$ cat config.mk
export PLATFORM = ihp-sg13g2
export DESIGN_NAME = parity_seq_ctrl
export DESIGN_NICKNAME = d
export VERILOG_FILES = /design/src/rtl/parity_seq_ctrl.sv
export SDC_FILE = /design/constraint.sdc
export NUM_CORES = 1
export LEC_CHECK = 0
export BUFFER_PORTS_ARGS = -buffer_cell sg13g2_buf_2
export CORE_ASPECT_RATIO = 2
export CORE_MARGIN = 25
export CORE_UTILIZATION = 48
export DETAILED_ROUTE_END_ITERATION = 10
export GPL_TIMING_DRIVEN = 1
export PLACE_DENSITY = 0.8
export SETUP_SLACK_MARGIN = 0.05
export SYNTH_ARGS = -nofsm -noshare
export SYNTH_HDL_FRONTEND = slang
export SYNTH_SLANG_ARGS = --single-unit
$ cat constraint.sdc
create_clock -name clk -period 1.3 [get_ports clk]
set_clock_uncertainty 0.2 [all_clocks]
set_input_delay 0.13 -clock clk [delete_from_list [all_inputs] [get_ports clk]]
set_output_delay 0.13 -clock clk [all_outputs]
set_load 0.05 [all_outputs]
$ cat src/rtl/parity_seq_ctrl.sv
// Purpose: sequences one nibble-wide masked-parity stage across a NIBBLES-nibble word, LSB nibble first.
// Latency: word accepted at edge k gives out_valid after edge k+NIBBLES; one word per NIBBLES+2 cycles at best.
// Backpressure: in_ready only in IDLE (no overlap); result held stable in DONE until out_valid & out_ready.
//
// Ports:
//   clk, rst_n              clock, asynchronous active-low reset
//   in_valid/in_ready       input word handshake; in_data = word, in_en = per-bit parity enable
//   out_valid/out_ready     result handshake; out_dp = {parity, captured (unmasked) data}
//   busy                    high while a word is in flight (RUN or DONE)
// Build option: define PARITY_SEQ_ODD_EN for odd parity (accumulator seeds to 1 on acceptance).
module parity_seq_ctrl #(
    parameter int NIBBLES = 4
) (
    input  logic                   clk,
    input  logic                   rst_n,
    input  logic                   in_valid,
    output logic                   in_ready,
    input  logic [4*NIBBLES-1:0]   in_data,
    input  logic [4*NIBBLES-1:0]   in_en,
    output logic                   out_valid,
    input  logic                   out_ready,
    output logic [4*NIBBLES:0]     out_dp,
    output logic                   busy
);

    localparam int W  = 4 * NIBBLES;
    localparam int IW = (NIBBLES > 1) ? $clog2(NIBBLES) : 1;
    localparam logic [IW-1:0] LAST_IDX = IW'(NIBBLES - 1);

`ifdef PARITY_SEQ_ODD_EN
    localparam logic ACC_INIT = 1'b1;
`else
    localparam logic ACC_INIT = 1'b0;
`endif

    typedef enum logic [1:0] {
        IDLE = 2'd0,
        RUN  = 2'd1,
        DONE = 2'd2
    } state_t;

    state_t          state;
    logic [W-1:0]    data_q;
    logic [W-1:0]    en_q;
    logic            acc;
    logic [IW-1:0]   idx;

    logic [W-1:0]    masked_sh;
    logic            nib_par;

    // The single shared parity stage: select nibble idx of the masked word.
    always_comb begin
        masked_sh = (data_q & en_q) >> {idx, 2'b00};
        nib_par   = ^masked_sh[3:0];
    end

    always_ff @(posedge clk or negedge rst_n) begin
        if (!rst_n) begin
            state  <= IDLE;
            data_q <= '0;
            en_q   <= '0;
            acc    <= 1'b0;
            idx    <= '0;
            out_dp <= '0;
        end else begin
            case (state)
                IDLE: begin
                    if (in_valid) begin
                        data_q <= in_data;
                        en_q   <= in_en;
                        acc    <= ACC_INIT;
                        idx    <= '0;
                        state  <= RUN;
                    end
                end
                RUN: begin
                    acc <= acc ^ nib_par;
                    if (idx == LAST_IDX) begin
                        // Fold in the final nibble directly so the result is ready on DONE entry.
                        out_dp <= {acc ^ nib_par, data_q};
                        state  <= DONE;
                    end else begin
                        idx <= idx + 1'b1;
                    end
                end
                DONE: begin
                    if (out_ready) begin
                        state <= IDLE;
                    end
                end
                default: state <= IDLE;
            endcase
        end
    end

    // Handshake/status outputs are pure decodes of the state register.
    assign in_ready  = (state == IDLE);
    assign out_valid = (state == DONE);
    assign busy      = (state != IDLE);

endmodule

## Word-level counts from Yosys, hierarchy flattened

Index checks and enable logic that the tools add are counted.

| cells by class | value |
|---|---|
| add/subtract/negate cells | 1 |
| equality and inequality tests | 7 |
| shift-type cells | 1 |
| multiplexer cells | 9 |
| bitwise gates (word level) | 2 |
| reduce and logical (&&, ||, !) cells | 9 |

Operator list:

| operator | number |
|---|---|
| 16-bit AND | 1 |
| 16-bit by 4-bit right shift with 4-bit output | 1 |
| 2-bit 2-to-1 mux | 5 |
| 2-bit != test, second input constant | 3 |
| 2-bit one-hot mux with 3 select lines | 1 |
| 2-bit AND reduction | 3 |
| 3-bit AND reduction | 2 |
| 2-bit equality test, second input constant | 2 |
| 2-bit one-hot mux with 2 select lines | 1 |
| 2-bit nonzero test | 2 |
| 4-bit XOR reduction | 1 |
| 2-bit by 1-bit adder with 2-bit output, second input constant | 1 |
| 2-bit by 1-bit equality test with 1-bit output, second input constant | 1 |
| 2-bit zero test | 1 |
| 2-bit by 1-bit != test with 1-bit output, second input constant | 1 |
| 1-bit one-hot mux with 2 select lines | 1 |
| 1-bit 2-to-1 mux | 1 |
| 1-bit bitwise XOR | 1 |

| storage, ports and cells | value |
|---|---|
| register bits | 54 |
| input port bits | 36 |
| output and inout bits | 20 |
| logic and storage cells | 35 |

## Longest topological paths before layout

Gate-level depths: netlist of run 1.

| depth | value |
|---|---|
| depth after elaboration | 5 |
| depth in mapped cells | 8 |
| gate-level depth less buffers | 6 |

## Worst setup path before layout of run 1

OpenSTA, ideal clock, no wires.

| timing | value |
|---|---|
| kind | reg-to-reg |
| start | register state[0] |
| end | register data_q[10] |
| library setup time | 0.122 ns |
| arrival | 1.163 ns |
| required time | 0.978 ns |
| setup slack | -0.185 ns |
| cell stages (with the launch flop) | 6 |
| buffers on the path | 1 |
| clock period less this slack | 1.485 ns |
| path through | dfrbpq_1 > or2_1 > inv_1 > nand2_2 > buf_2 > mux2_1 |

| on the way | value |
|---|---|
| longest elaborated chain between the ends | 2 |

Ends and longest elaborated chain:

| what | RTL line | text |
|---|---|---|
| from (decl) | 42 | `state_t state;` |
| from (signal assigned) | 59 | `state <= IDLE;` |
| from (signal assigned) | 73 | `state <= RUN;` |
| from (signal assigned) | 81 | `state <= DONE;` |
| 2-bit zero test | n/a |  |
| via in_ready | 17 | `output logic in_ready,` |
| 2-bit AND reduction (no line) | n/a |  |
| to (signal assigned) | 69 | `data_q <= in_data;` |
| to (decl) | 43 | `logic [W-1:0] data_q;` |

The timed path passes the listed nets, and every way through them passes these cells.
A chain may end at the register's enable or synchronous reset.

## Worst setup path in the final report of run 1

| timing | value |
|---|---|
| start | register idx[1] |
| end | register acc |

| on the way | value |
|---|---|
| longest elaborated chain between the ends | 4 |

Ends and longest elaborated chain:

| what | RTL line | text |
|---|---|---|
| from (decl) | 46 | `logic [IW-1:0] idx;` |
| from (signal assigned) | 83 | `idx <= idx + 1'b1;` |
| 16-bit by 4-bit right shift with 4-bit output | 53 | `masked_sh = (data_q & en_q) >> {idx, 2'b00};` |
| 4-bit XOR reduction | 54 | `nib_par = ^masked_sh[3:0];` |
| 1-bit bitwise XOR | 77 | `acc <= acc ^ nib_par;` |
| 1-bit one-hot mux with 2 select lines | 66 | `case (state)` |
| to (signal assigned) | 77 |  |
| to (decl) | 45 | `logic acc;` |

No other way between the ends.

==> summary.md, run 1 <==
| Metric | Value |
|---|---|
| Complex-gate fraction of the synthesized area | 2.60% |
| Critical Path Start Type | register |
| Vias per cell | 5.77 |
| Shortest period the worst path allows | ~1.3 ns |
| #FFs+latches synth | 54 |
| Die area | roughly 21,000 µm² |
| Residual DRC count | 0 |
| Share of cells above drive strength 1 | between 20% and 30% |
| Ports | 56 |
| Arr. time, crit path | 1.19 ns |
| Finished Layout Cells | 283 |
| Max-fanout violation count | 0 |
| Die outline width | 116 µm |
| Rows | 34 |
| Largest net degree at the start of global routing | 9 |
| Most common cell after layout, fill and taps aside | buf_2 |
| HP Class | primary input to async pin |
| N_diodes | 0 |
| Total Wirelength | 8240 µm |
| # Taps | 0 |
| Vias in the first global route | approximately 1,700 |
| Slowest stage cell, crit path | dfrbpq_2 |
| Tcrit/Tclk final | between 90% and 100% |
| CTS tree | done |
| Total number of vias | 1,633 |
| Xor and xnor area share after synthesis | 1.73% |
| Max_slew headroom | 91.8% |
| Data required time of the worst path | ~1.2 ns |
| Routed length per instance | a little under 30 µm |
| DR iter-0 viols | 76 |
| Reg2Reg Setup Slack | around 0.023 ns |
| Worst vdd rail ir drop | ~11 mV |
| Power Density | about 1200 nW/µm² |
| Max-slew violations | 0 |
| Avg Inst Size Synth | between 20 and 30 µm² |
| Crit path from | idx[1]$_DFFE_PN0P_ |
| Initial Util | 50.0% |
| Total power | a little under 7 mW |
| Num Clock Sinks | 54 |
| Insertion delay to the later sink of the worst-skew pair | around 0.24 ns |
| Num CTS Buffers | 9 |
| Cell with the most instances on the worst path | o21ai_1 |
| Detailed Routing Iterations Pass 1 | 4 |
| Layout filler cell count | between 300 and 400 |
| Max Clock Freq | 0.783 GHz |
| Yosys cell types | 22 |
| # setup viols final | 0 |
| Worst r2r src | idx[1]$_DFFE_PN0P_ |
| Routability cong. | around 0.52 |
| Critical path class | register to register |
| Post-synthesis mux area share | between 20% and 30% |
| Leakage Power | between 200 and 250 nW |
| Unrepaired setup endpoints after global routing | yes |
| Most frequent cells in the layout | buf_2, dfrbpq_1, mux2_1 |
| Final setup TNS | 0 ns |
| Core footprint | approximately 8400 µm² |
| Slew @ Worst Pin | between 0.2 and 0.25 ns |
| Final Hold Viols | 0 |
| Warnings from Yosys | 1 |
| Largest family of logic cells by synthesized area | multiplexers |
| Die height | 182 µm |
| Htree depth | 3 |
| Final nets | ~320 |
| Routed Antenna Nets | 0 |
| Worst setup EP type | register |
| Clk slew on worst S/H paths | ~0.050 ns |
| CP Cell Sequence | buf_8, nand3_1, o21ai_1, o21ai_1, xnor2_1, xnor2_1, o21ai_1 |
| Layout area overhead | 31.7% |
| Sequential share of the synthesized area | 63.1% |
| Simple-Gate Fraction of Synth Area | roughly 6.4% |
| First-pass GRT wire length | about 12,000 µm |
| Overflow left after global routing | 0 |
| Max-cap violations | 0 |
| Syn Std Cell Area | approximately 4200 µm² |
| DP Cell Count | 236 |
| Overall Global Routing Usage | roughly 5.6% |
| DP Wirelength | 6400 µm |
| Clock Path Buffers | 2 |
| Clk root buf | buf_4 |
| Initial antenna violation count | 0 |
| # port buffers | 55 |
| CP Max Fanout | 7 |
| Post-Synthesis Cells | roughly 160 |
| Post-Syn Nets | slightly below 200 |
| Critical Path Max Stage Delay | roughly 0.23 ns |
| Status | completed |
power breakdown:
group          internal, mW  switching (mW)  total (mW)
clock                 0.260           0.330       0.590
sequential             3.42           0.357        3.78
combinational          1.25            1.24        2.49
repair_timing:
action | 4_1_cts | 5_1_grt
endpoints found under the setup margin | 3 | 6
gates resized for setup | 3 | 2
hold buffers | 34 | 0
hold endpoints to repair | 36 | 0
pin swaps | 3 | 1
setup buffers | 2 | 0
routing by layer:
layer / vias to the layer above / global-route usage (%) / wire length, µm
Metal1: 859 / - / -
Metal2: 731 / 16.3 / 5070
Metal4: 0 / 0.526 / 384
Metal3: 43 / 6.70 / 2790
Metal5: - / 0 / 0
registers in the layout, indices dropped and copies added (netlist names):
| name | count |
|---|---|
| state | 2 |
| data_q | 16 |
| acc | 1 |
| en_q | 16 |
| out_dp | 17 |
| idx | 2 |
through the flow:
stage	area, µm²	worst slack, ns	hold WS [ns]	utilization, %
global route	5520	-0.0327	0.0268	65.9
detailed placement	4800	-0.0241	0.103	57.2
global placement	4800	0.0513	0.0878	57.2
CTS	5520	0.0199	0.0236	65.8
finish	5520	0.0227	0.0214	65.9
floorplan	4200	0.0619	0.0270	-
cell usage after synthesis, drive strengths merged:
library cell	count	share of area (%)
nor2	4	0.69
mux4	1	0.91
nand2	13	2.3
xor2	2	0.69
nand3	8	1.7
nor2b	2	0.43
nor3	1	0.22
mux2	49	21
xnor2	3	1.0
or2	2	0.43
dfrbpq	54	63
and3	1	0.30
a21oi	4	0.87
nand3b	1	0.30
o21ai	8	1.7
inv	2	0.26
buf	8	3.8
cells by family after synthesis:
kind of cell	after synthesis
DFF	54
AOI/OAI and AO/OA	12
muxes	50
buffers and inverters	10
xor gates and xnor gates	5
and+or+nand+nor	32
worst max-delay path, delay by kind of cell (launching register included):
kind / cells / cell delay, ns
AO/OA/AOI/OAI: 3 / 0.28
XOR/XNOR: 2 / 0.27
buffers and inverters: 1 / 0.09
flip-flops: 1 / 0.23
AND/OR/NAND/NOR: 1 / 0.09
worst paths after layout:
| kind | endpoint | cells after the start |
|---|---|---|
| worst max-delay path | acc$_DFFE_PN0P_ | 7 |
| worst min-delay path | acc$_DFFE_PN0P_ | 2 |
| worst max register to register | acc$_DFFE_PN0P_ | 7 |
| worst min register to register | acc$_DFFE_PN0P_ | 2 |
| max in group asynchronous | out_dp[10]$_DFFE_PN0P_ | 3 |
| min in group clk | acc$_DFFE_PN0P_ | 2 |
area by class of cell:
type                       count  area, µm²  area share, %
multi-input combinational     99       1390           25.2
clock inverter                 2       10.9          0.197
clock buffer                   9        131           2.36
timing repair buffer         117       1330           24.1
inverter                       2       16.3          0.296
sequential                    54       2650           47.9
No activity file was read; power rests on OpenSTA's default activity.
==> run 2: changes to the inputs <==
--- a/config.mk
+++ b/config.mk
@@ -5,7 +5,7 @@
 export SDC_FILE = /design/constraint.sdc
 export NUM_CORES = 1
 export LEC_CHECK = 0
-export BUFFER_PORTS_ARGS = -buffer_cell sg13g2_buf_2
+export BUFFER_PORTS_ARGS = -buffer_cell sg13g2_buf_1
 export CORE_ASPECT_RATIO = 2
 export CORE_MARGIN = 25
 export CORE_UTILIZATION = 48
==> summary.md, run 2 (synthesized netlist as in run 1, its figures left out) <==
| Metric | Value |
|---|---|
| Routed Antenna Nets | 0 (unchanged) |
| Share of cells above drive strength 1 | 12.7% (-16 points) |
| # port buffers | 55 (unchanged) |
| Max-slew violations | 0 (unchanged) |
| Most frequent cells in the layout | buf_1, dfrbpq_1, mux2_1 |
| Leakage Power | 227 nW (about the same) |
| Worst r2r src | idx[1]$_DFFE_PN0P_ |
| Overflow left after global routing | 0 (unchanged) |
| Metal3 Resource Use GR | 6.82% (+0.12 points) |
| Largest register FFs | 17 (unchanged) |
| Initial antenna violation count | 0 (unchanged) |
| Max Clock Freq | 0.777 GHz (-0.74%) |
| DP Wirelength | 6130 µm (-4.3%) |
| Clock Path Buffers | 2 (unchanged) |
| Largest net degree at the start of global routing | 9 (unchanged) |
| CP Cell Sequence | mux4_1, xnor2_1, xnor2_1, xnor2_1, o21ai_1 |
| Routability cong. | 0.516 (about the same) |
| # setup viols final | 0 (unchanged) |
| Tcrit/Tclk final | 99.0% (+0.73 points) |
| Initial Util | 50.0% (unchanged) |
| Ports | 56 (unchanged) |
| Slew @ Worst Pin | 0.252 ns (+0.0479 ns) |
| HP Class | register to register |
| Vias in the first global route | 1,755 (+2.7%) |
| GR peak layer | Metal2 |
| Largest register by flop count | out_dp |
| Pre-CTS setup slack | -0.00814 ns (+0.0159 ns) |
| Worst setup EP type | register |
| Worst hold slack | 0.114 ns (+0.0924 ns) |
| Largest regs | out_dp (17), data_q (16), en_q (16) |
| Metal4 usage | 0.132% (-0.39 points) |
| First-pass GRT wire length | 12,300 µm (-0.58%) |
| Insertion delay to the later sink of the worst-skew pair | 0.23 ns (about the same) |
| GRT Metal2 Usage | 15.9% (-0.44 points) |
| Die outline width | 116 µm (unchanged) |
| Critical Path Start Type | register |
| Die height | 182 µm (unchanged) |
| CP Max Fanout | 6 (-1) |
| Num CTS Buffers | 9 (unchanged) |
| Total Wirelength | 8010 µm (-2.7%) |
| DR iter-0 viols | 102 (+34%) |
| Worst hold start | acc$_DFFE_PN0P_ |
| Unrepaired setup endpoints after global routing | yes |
| Core footprint | 8390 µm² (unchanged) |
| Data required time of the worst path | 1.20 ns (about the same) |
| Max-cap violations | 0 (unchanged) |
| PnR worst setup slack | 0.0132 ns (-0.00952 ns) |
| Arr. time, crit path | 1.19 ns (about the same) |
| Shortest period the worst path allows | 1.29 ns (+0.00952 ns) |
| Most common cell after layout, fill and taps aside | buf_1 |
| # Taps | 0 (unchanged) |
| Clk slew on worst S/H paths | 0.05 ns (about the same) |
| Max_slew headroom | 89.9% (-1.9 points) |
| Cell with the most instances on the worst path | xnor2_1 |
| Detailed Routing Iterations Pass 1 | 4 (unchanged) |
| Vias per cell | 5.65 (-2.1%) |
| Rows | 34 (unchanged) |
| Critical Path Max Stage Delay | 0.25 ns (+0.02 ns) |
| DP Cell Count | 234 (-0.85%) |
| Crit path from | idx[1]$_DFFE_PN0P_ |
| Slowest stage cell, crit path | mux4_1 |
| Layout area overhead | 30.5% |
| Power Density | 1250 nW/µm² (+0.43%) |
| Htree depth | 3 (unchanged) |
| Die area | 21,200 µm² (unchanged) |
| Final Hold Viols | 0 (unchanged) |
| Num Clock Sinks | 54 (unchanged) |
| Worst vdd rail ir drop | 14.3 mV (+30%) |
| Critical path class | register to register |
| Max-fanout violation count | 0 (unchanged) |
| Total number of vias | 1,605 (-1.7%) |
| Final nets | 320 (+0.31%) |
| Status | completed |
| CTS tree | done |
| Overall Global Routing Usage | 5.42% (-0.15 points) |
| N_diodes | 0 (unchanged) |
| Clk root buf | buf_4 |
| Finished Layout Cells | 284 (+0.35%) |
| Residual DRC count | 0 (unchanged) |
| Routed length per instance | 28.2 µm (-3.1%) |
run 2: cell count changes in the layout (fill, tap and decap cells not counted), sizes merged:
cell | previous run | this run
dlygate4sd3 | 34 | 35
run 2: worst max-delay path, delay by kind of cell (launching register included):
family / cells / cell delay, ns
flops: 1 / 0.24
xor+xnor: 3 / 0.38
compound gates: 1 / 0.09
mux: 1 / 0.25
run 2: power by group:
part           internal, mW  switching [mW]
clock                 0.260           0.332
sequential             3.43           0.357
combinational          1.20            1.24
run 2: metal layers:
metal	part of all wire [%]	routed length (µm)
Metal5	0	0
Metal4	1.7	139
Metal3	35	2810
Metal2	63	5060
run 2: through the flow:
stage / instance area (µm²) / setup TNS, ns / util, % / power (mW)
after CTS: 5430 / 0 / 64.7 / 6.77
after floorplan: 4200 / 0 / - / 5.60
after global routing: 5480 / -0.0842 / 65.3 / 7.14
after detailed placement: 4690 / -0.00814 / 55.9 / 6.10
after global placement: 4690 / 0 / 55.9 / 6.04
final: 5480 / 0 / 65.3 / 6.82
run 2: worst paths after layout:
check	to	slack (ns)	depth (start not counted)
max in group asynchronous	en_q[12]$_DFFE_PN0P_	0.09	5
setup reg to reg	acc$_DFFE_PN0P_	0.01	5
min in group asynchronous	data_q[8]$_DFFE_PN0P_	0.30	2
setup / recovery	acc$_DFFE_PN0P_	0.01	5
hold / removal	acc$_DFFE_PN0P_	0.11	2
hold reg to reg	acc$_DFFE_PN0P_	0.11	2
run 2: cell type report:
class,instances,area (µm²)
multi-input cells,99,1390
inverters,2,16.3
clock inverters,2,10.9
repair buffers,118,1270
clock buffers,9,131
fillers,383,2910
flip-flops and latches,54,2650
run 2: what timing repair did:
action | in CTS | in global routing
hold endpoints to repair | 37 | 0
hold buffers | 35 | 0
resized for setup | 2 | 9
setup endpoints to repair | 4 | 16
pin swaps | 0 | 4
setup buffers | 2 | 2
==> run 3: changes to the inputs <==
--- a/config.mk
+++ b/config.mk
@@ -8,10 +8,11 @@
 export BUFFER_PORTS_ARGS = -buffer_cell sg13g2_buf_1
 export CORE_ASPECT_RATIO = 2
 export CORE_MARGIN = 25
-export CORE_UTILIZATION = 48
+export CORE_UTILIZATION = 49
+export CTS_BUF_LIST = sg13g2_buf_8
 export DETAILED_ROUTE_END_ITERATION = 10
 export GPL_TIMING_DRIVEN = 1
-export PLACE_DENSITY = 0.8
+export PLACE_DENSITY = 0.81
 export SETUP_SLACK_MARGIN = 0.05
 export SYNTH_ARGS = -nofsm -noshare
 export SYNTH_HDL_FRONTEND = slang
==> summary.md, run 3 (synthesized netlist as in run 1, its figures left out) <==
| Metric | Value |
|---|---|
| Most frequent cells in the layout | buf_1, dfrbpq_1, mux2_1 |
| Final nets | 312 (-2.5%) |
| Most common cell after layout, fill and taps aside | buf_1 |
| Initial Util | 50.4% (+0.37 points) |
| Total power | 7.03 mW (+3.0%) |
| Critical path class | register to register |
| Share of cells above drive strength 1 | 10.1% (-2.5 points) |
| Largest register by flop count | out_dp |
| PnR worst setup slack | 0.0396 ns (+0.0264 ns) |
| Residual DRC count | 0 (unchanged) |
| Reg2Reg Setup Slack | 0.04 ns (+0.03 ns) |
| Insertion delay to the later sink of the worst-skew pair | 0.17 ns (-0.06 ns) |
| N_diodes | 0 (unchanged) |
| Pre-CTS setup slack | -0.0112 ns (-0.00307 ns) |
| Die area | 20,900 µm² (-1.3%) |
| CP Cell Sequence | nand2_2, mux4_1, xnor2_1, xnor2_1, xnor2_1, o21ai_1 |
| HP Class | primary input to async pin |
| Worst vdd rail ir drop | 8.55 mV (-40%) |
| Max Clock Freq | 0.793 GHz (+2.1%) |
| Max-cap violations | 0 (unchanged) |
| Routability cong. | 0.485 (-5.9%) |
| Max-slew violations | 0 (unchanged) |
| Worst r2r src | data_q[12]$_DFFE_PN0P_ |
| Metal2 Wirelength | 4990 µm (-1.5%) |
| Total Wirelength | 7950 µm (-0.79%) |
| Clk root buf | buf_8 |
| Worst setup EP type | register |
| Metal3 WL | 2840 µm (+1.2%) |
| Postcts setup bufs | 0 (-2) |
| Tcrit/Tclk final | 97.0% (-2.0 points) |
| Worst hold slack | 0.0442 ns (-0.0697 ns) |
| Cell with the most instances on the worst path | xnor2_1 |
| CP Buf/Inv Count | 0 (unchanged) |
| Largest register FFs | 17 (unchanged) |
| Data required time of the worst path | 1.14 ns (-0.06 ns) |
| Critical Path Start Type | register |
| # setup viols final | 0 (unchanged) |
| Largest regs | out_dp (17), data_q (16), en_q (16) |
| CP Max Fanout | 3 (-3) |
| RR Endpoint | acc$_DFFE_PN0P_ |
| Final Hold Viols | 0 (unchanged) |
| # port buffers | 55 (unchanged) |
| Slowest stage cell, crit path | dfrbpq_1 |
| Rows | 34 (unchanged) |
| Critical Path Max Stage Delay | 0.22 ns (-0.03 ns) |
| Overall Global Routing Usage | 5.37% (-0.053 points) |
| Unrepaired setup endpoints after global routing | yes |
| DP Wirelength | 6140 µm (+0.15%) |
| Total number of vias | 1,544 (-3.8%) |
| Die height | 181 µm (-0.74%) |
| Overflow left after global routing | 0 (unchanged) |
| Power Density | 1290 nW/µm² (+3.4%) |
| Vias per cell | 5.59 (-1.0%) |
| Leakage Power | 227 nW (-0.12%) |
| R2R depth | 6 (+1) |
| Htree depth | 3 (unchanged) |
| Clk slew on worst S/H paths | 0.03 ns (-0.02 ns) |
| Slew @ Worst Pin | 0.251 ns (-0.00114 ns) |
| Num Clock Sinks | 54 (unchanged) |
| Arr. time, crit path | 1.10 ns (-0.09 ns) |
| First-pass GRT wire length | 12,100 µm (-1.5%) |
| DR iter-0 viols | 88 (-14%) |
| Die outline width | 115 µm (-0.59%) |
| Clock Path Buffers | 2 (unchanged) |
| CP top delay family | XOR/XNOR gates |
| Shortest period the worst path allows | 1.26 ns (-0.0264 ns) |
| Detailed Routing Iterations Pass 1 | 4 (unchanged) |
| Core footprint | 8330 µm² (-0.74%) |
| Initial antenna violation count | 0 (unchanged) |
| Num CTS Buffers | 9 (unchanged) |
| Largest net degree at the start of global routing | 9 (unchanged) |
| Critical path depth | 6 (+1) |
| Routed Antenna Nets | 0 (unchanged) |
| Max_slew headroom | 90.0% (about the same) |
| Metal4 WL | 118 µm (-15%) |
| # Taps | 0 (unchanged) |
| Layout area overhead | 30.0% |
| Layout filler cell count | 374 (-2.3%) |
| Vias in the first global route | 1,687 (-3.9%) |
| Status | completed |
| Ports | 56 (unchanged) |
| CTS tree | done |
| Max-fanout violation count | 0 (unchanged) |
| Routed length per instance | 28.8 µm (+2.1%) |
run 3: worst max-delay path by stage:
stage	startpoint	to	slack, ns
floorplan	state[0]$_DFFE_PN0P_	data_q[10]$_DFFE_PN0P_	0.06
global placement	idx[1]$_DFFE_PN0P_	acc$_DFFE_PN0P_	0.04
detailed placement	idx[1]$_DFFE_PN0P_	acc$_DFFE_PN0P_	-0.01
CTS	data_q[12]$_DFFE_PN0P_	acc$_DFFE_PN0P_	0.05
global route	data_q[12]$_DFFE_PN0P_	acc$_DFFE_PN0P_	0.002
finish	data_q[12]$_DFFE_PN0P_	acc$_DFFE_PN0P_	0.04
run 3: area by class of cell:
| type | count | area [µm²] | share of cell area [%] |
|---|---|---|---|
| flip-flops and latches | 54 | 2650 | 48.5 |
| multi-input cells | 99 | 1390 | 25.4 |
| clock inverters | 2 | 10.9 | 0.200 |
| clock buffers | 9 | 212 | 3.89 |
| inverters | 2 | 16.3 | 0.299 |
| repair buffers | 110 | 1180 | 21.7 |
run 3: power by group:
group,switching (mW),total (mW),internal [mW]
clock network,0.381,0.895,0.514
registers,0.361,3.80,3.43
logic,1.21,2.34,1.13
total,1.95,7.03,5.08
run 3: repair_timing:
item                                    4_1_cts  5_1_grt
hold buffers                                 33        0
gates resized for setup                       4        4
pin swaps                                     0        0
endpoints found under the setup margin       12       14
gates cloned                                  0        0
hold endpoints to repair                     33        0
run 3: layer usage:
metal	global-route usage, %	share of wire, %	vias to the layer above
Metal1	-	-	840
Metal3	6.92	36	26
Metal4	0	1.5	0
Metal2	15.6	63	678
Metal5	0	0	-
run 3: through the flow:
| step | util (%) | std cells | TNS (ns) | area, µm² |
|---|---|---|---|---|
| 6_report | 65.5 | 276 | 0 | 5450 |
| 5_1_grt | 65.5 | 276 | 0 | 5450 |
| 4_1_cts | 65.2 | 276 | 0 | 5430 |
| 3_5_place_dp | 55.9 | 232 | -0.0170 | 4660 |
| 3_3_place_gp | 55.9 | 232 | 0 | 4660 |
| 2_1_floorplan | - | 163 | 0 | 4200 |
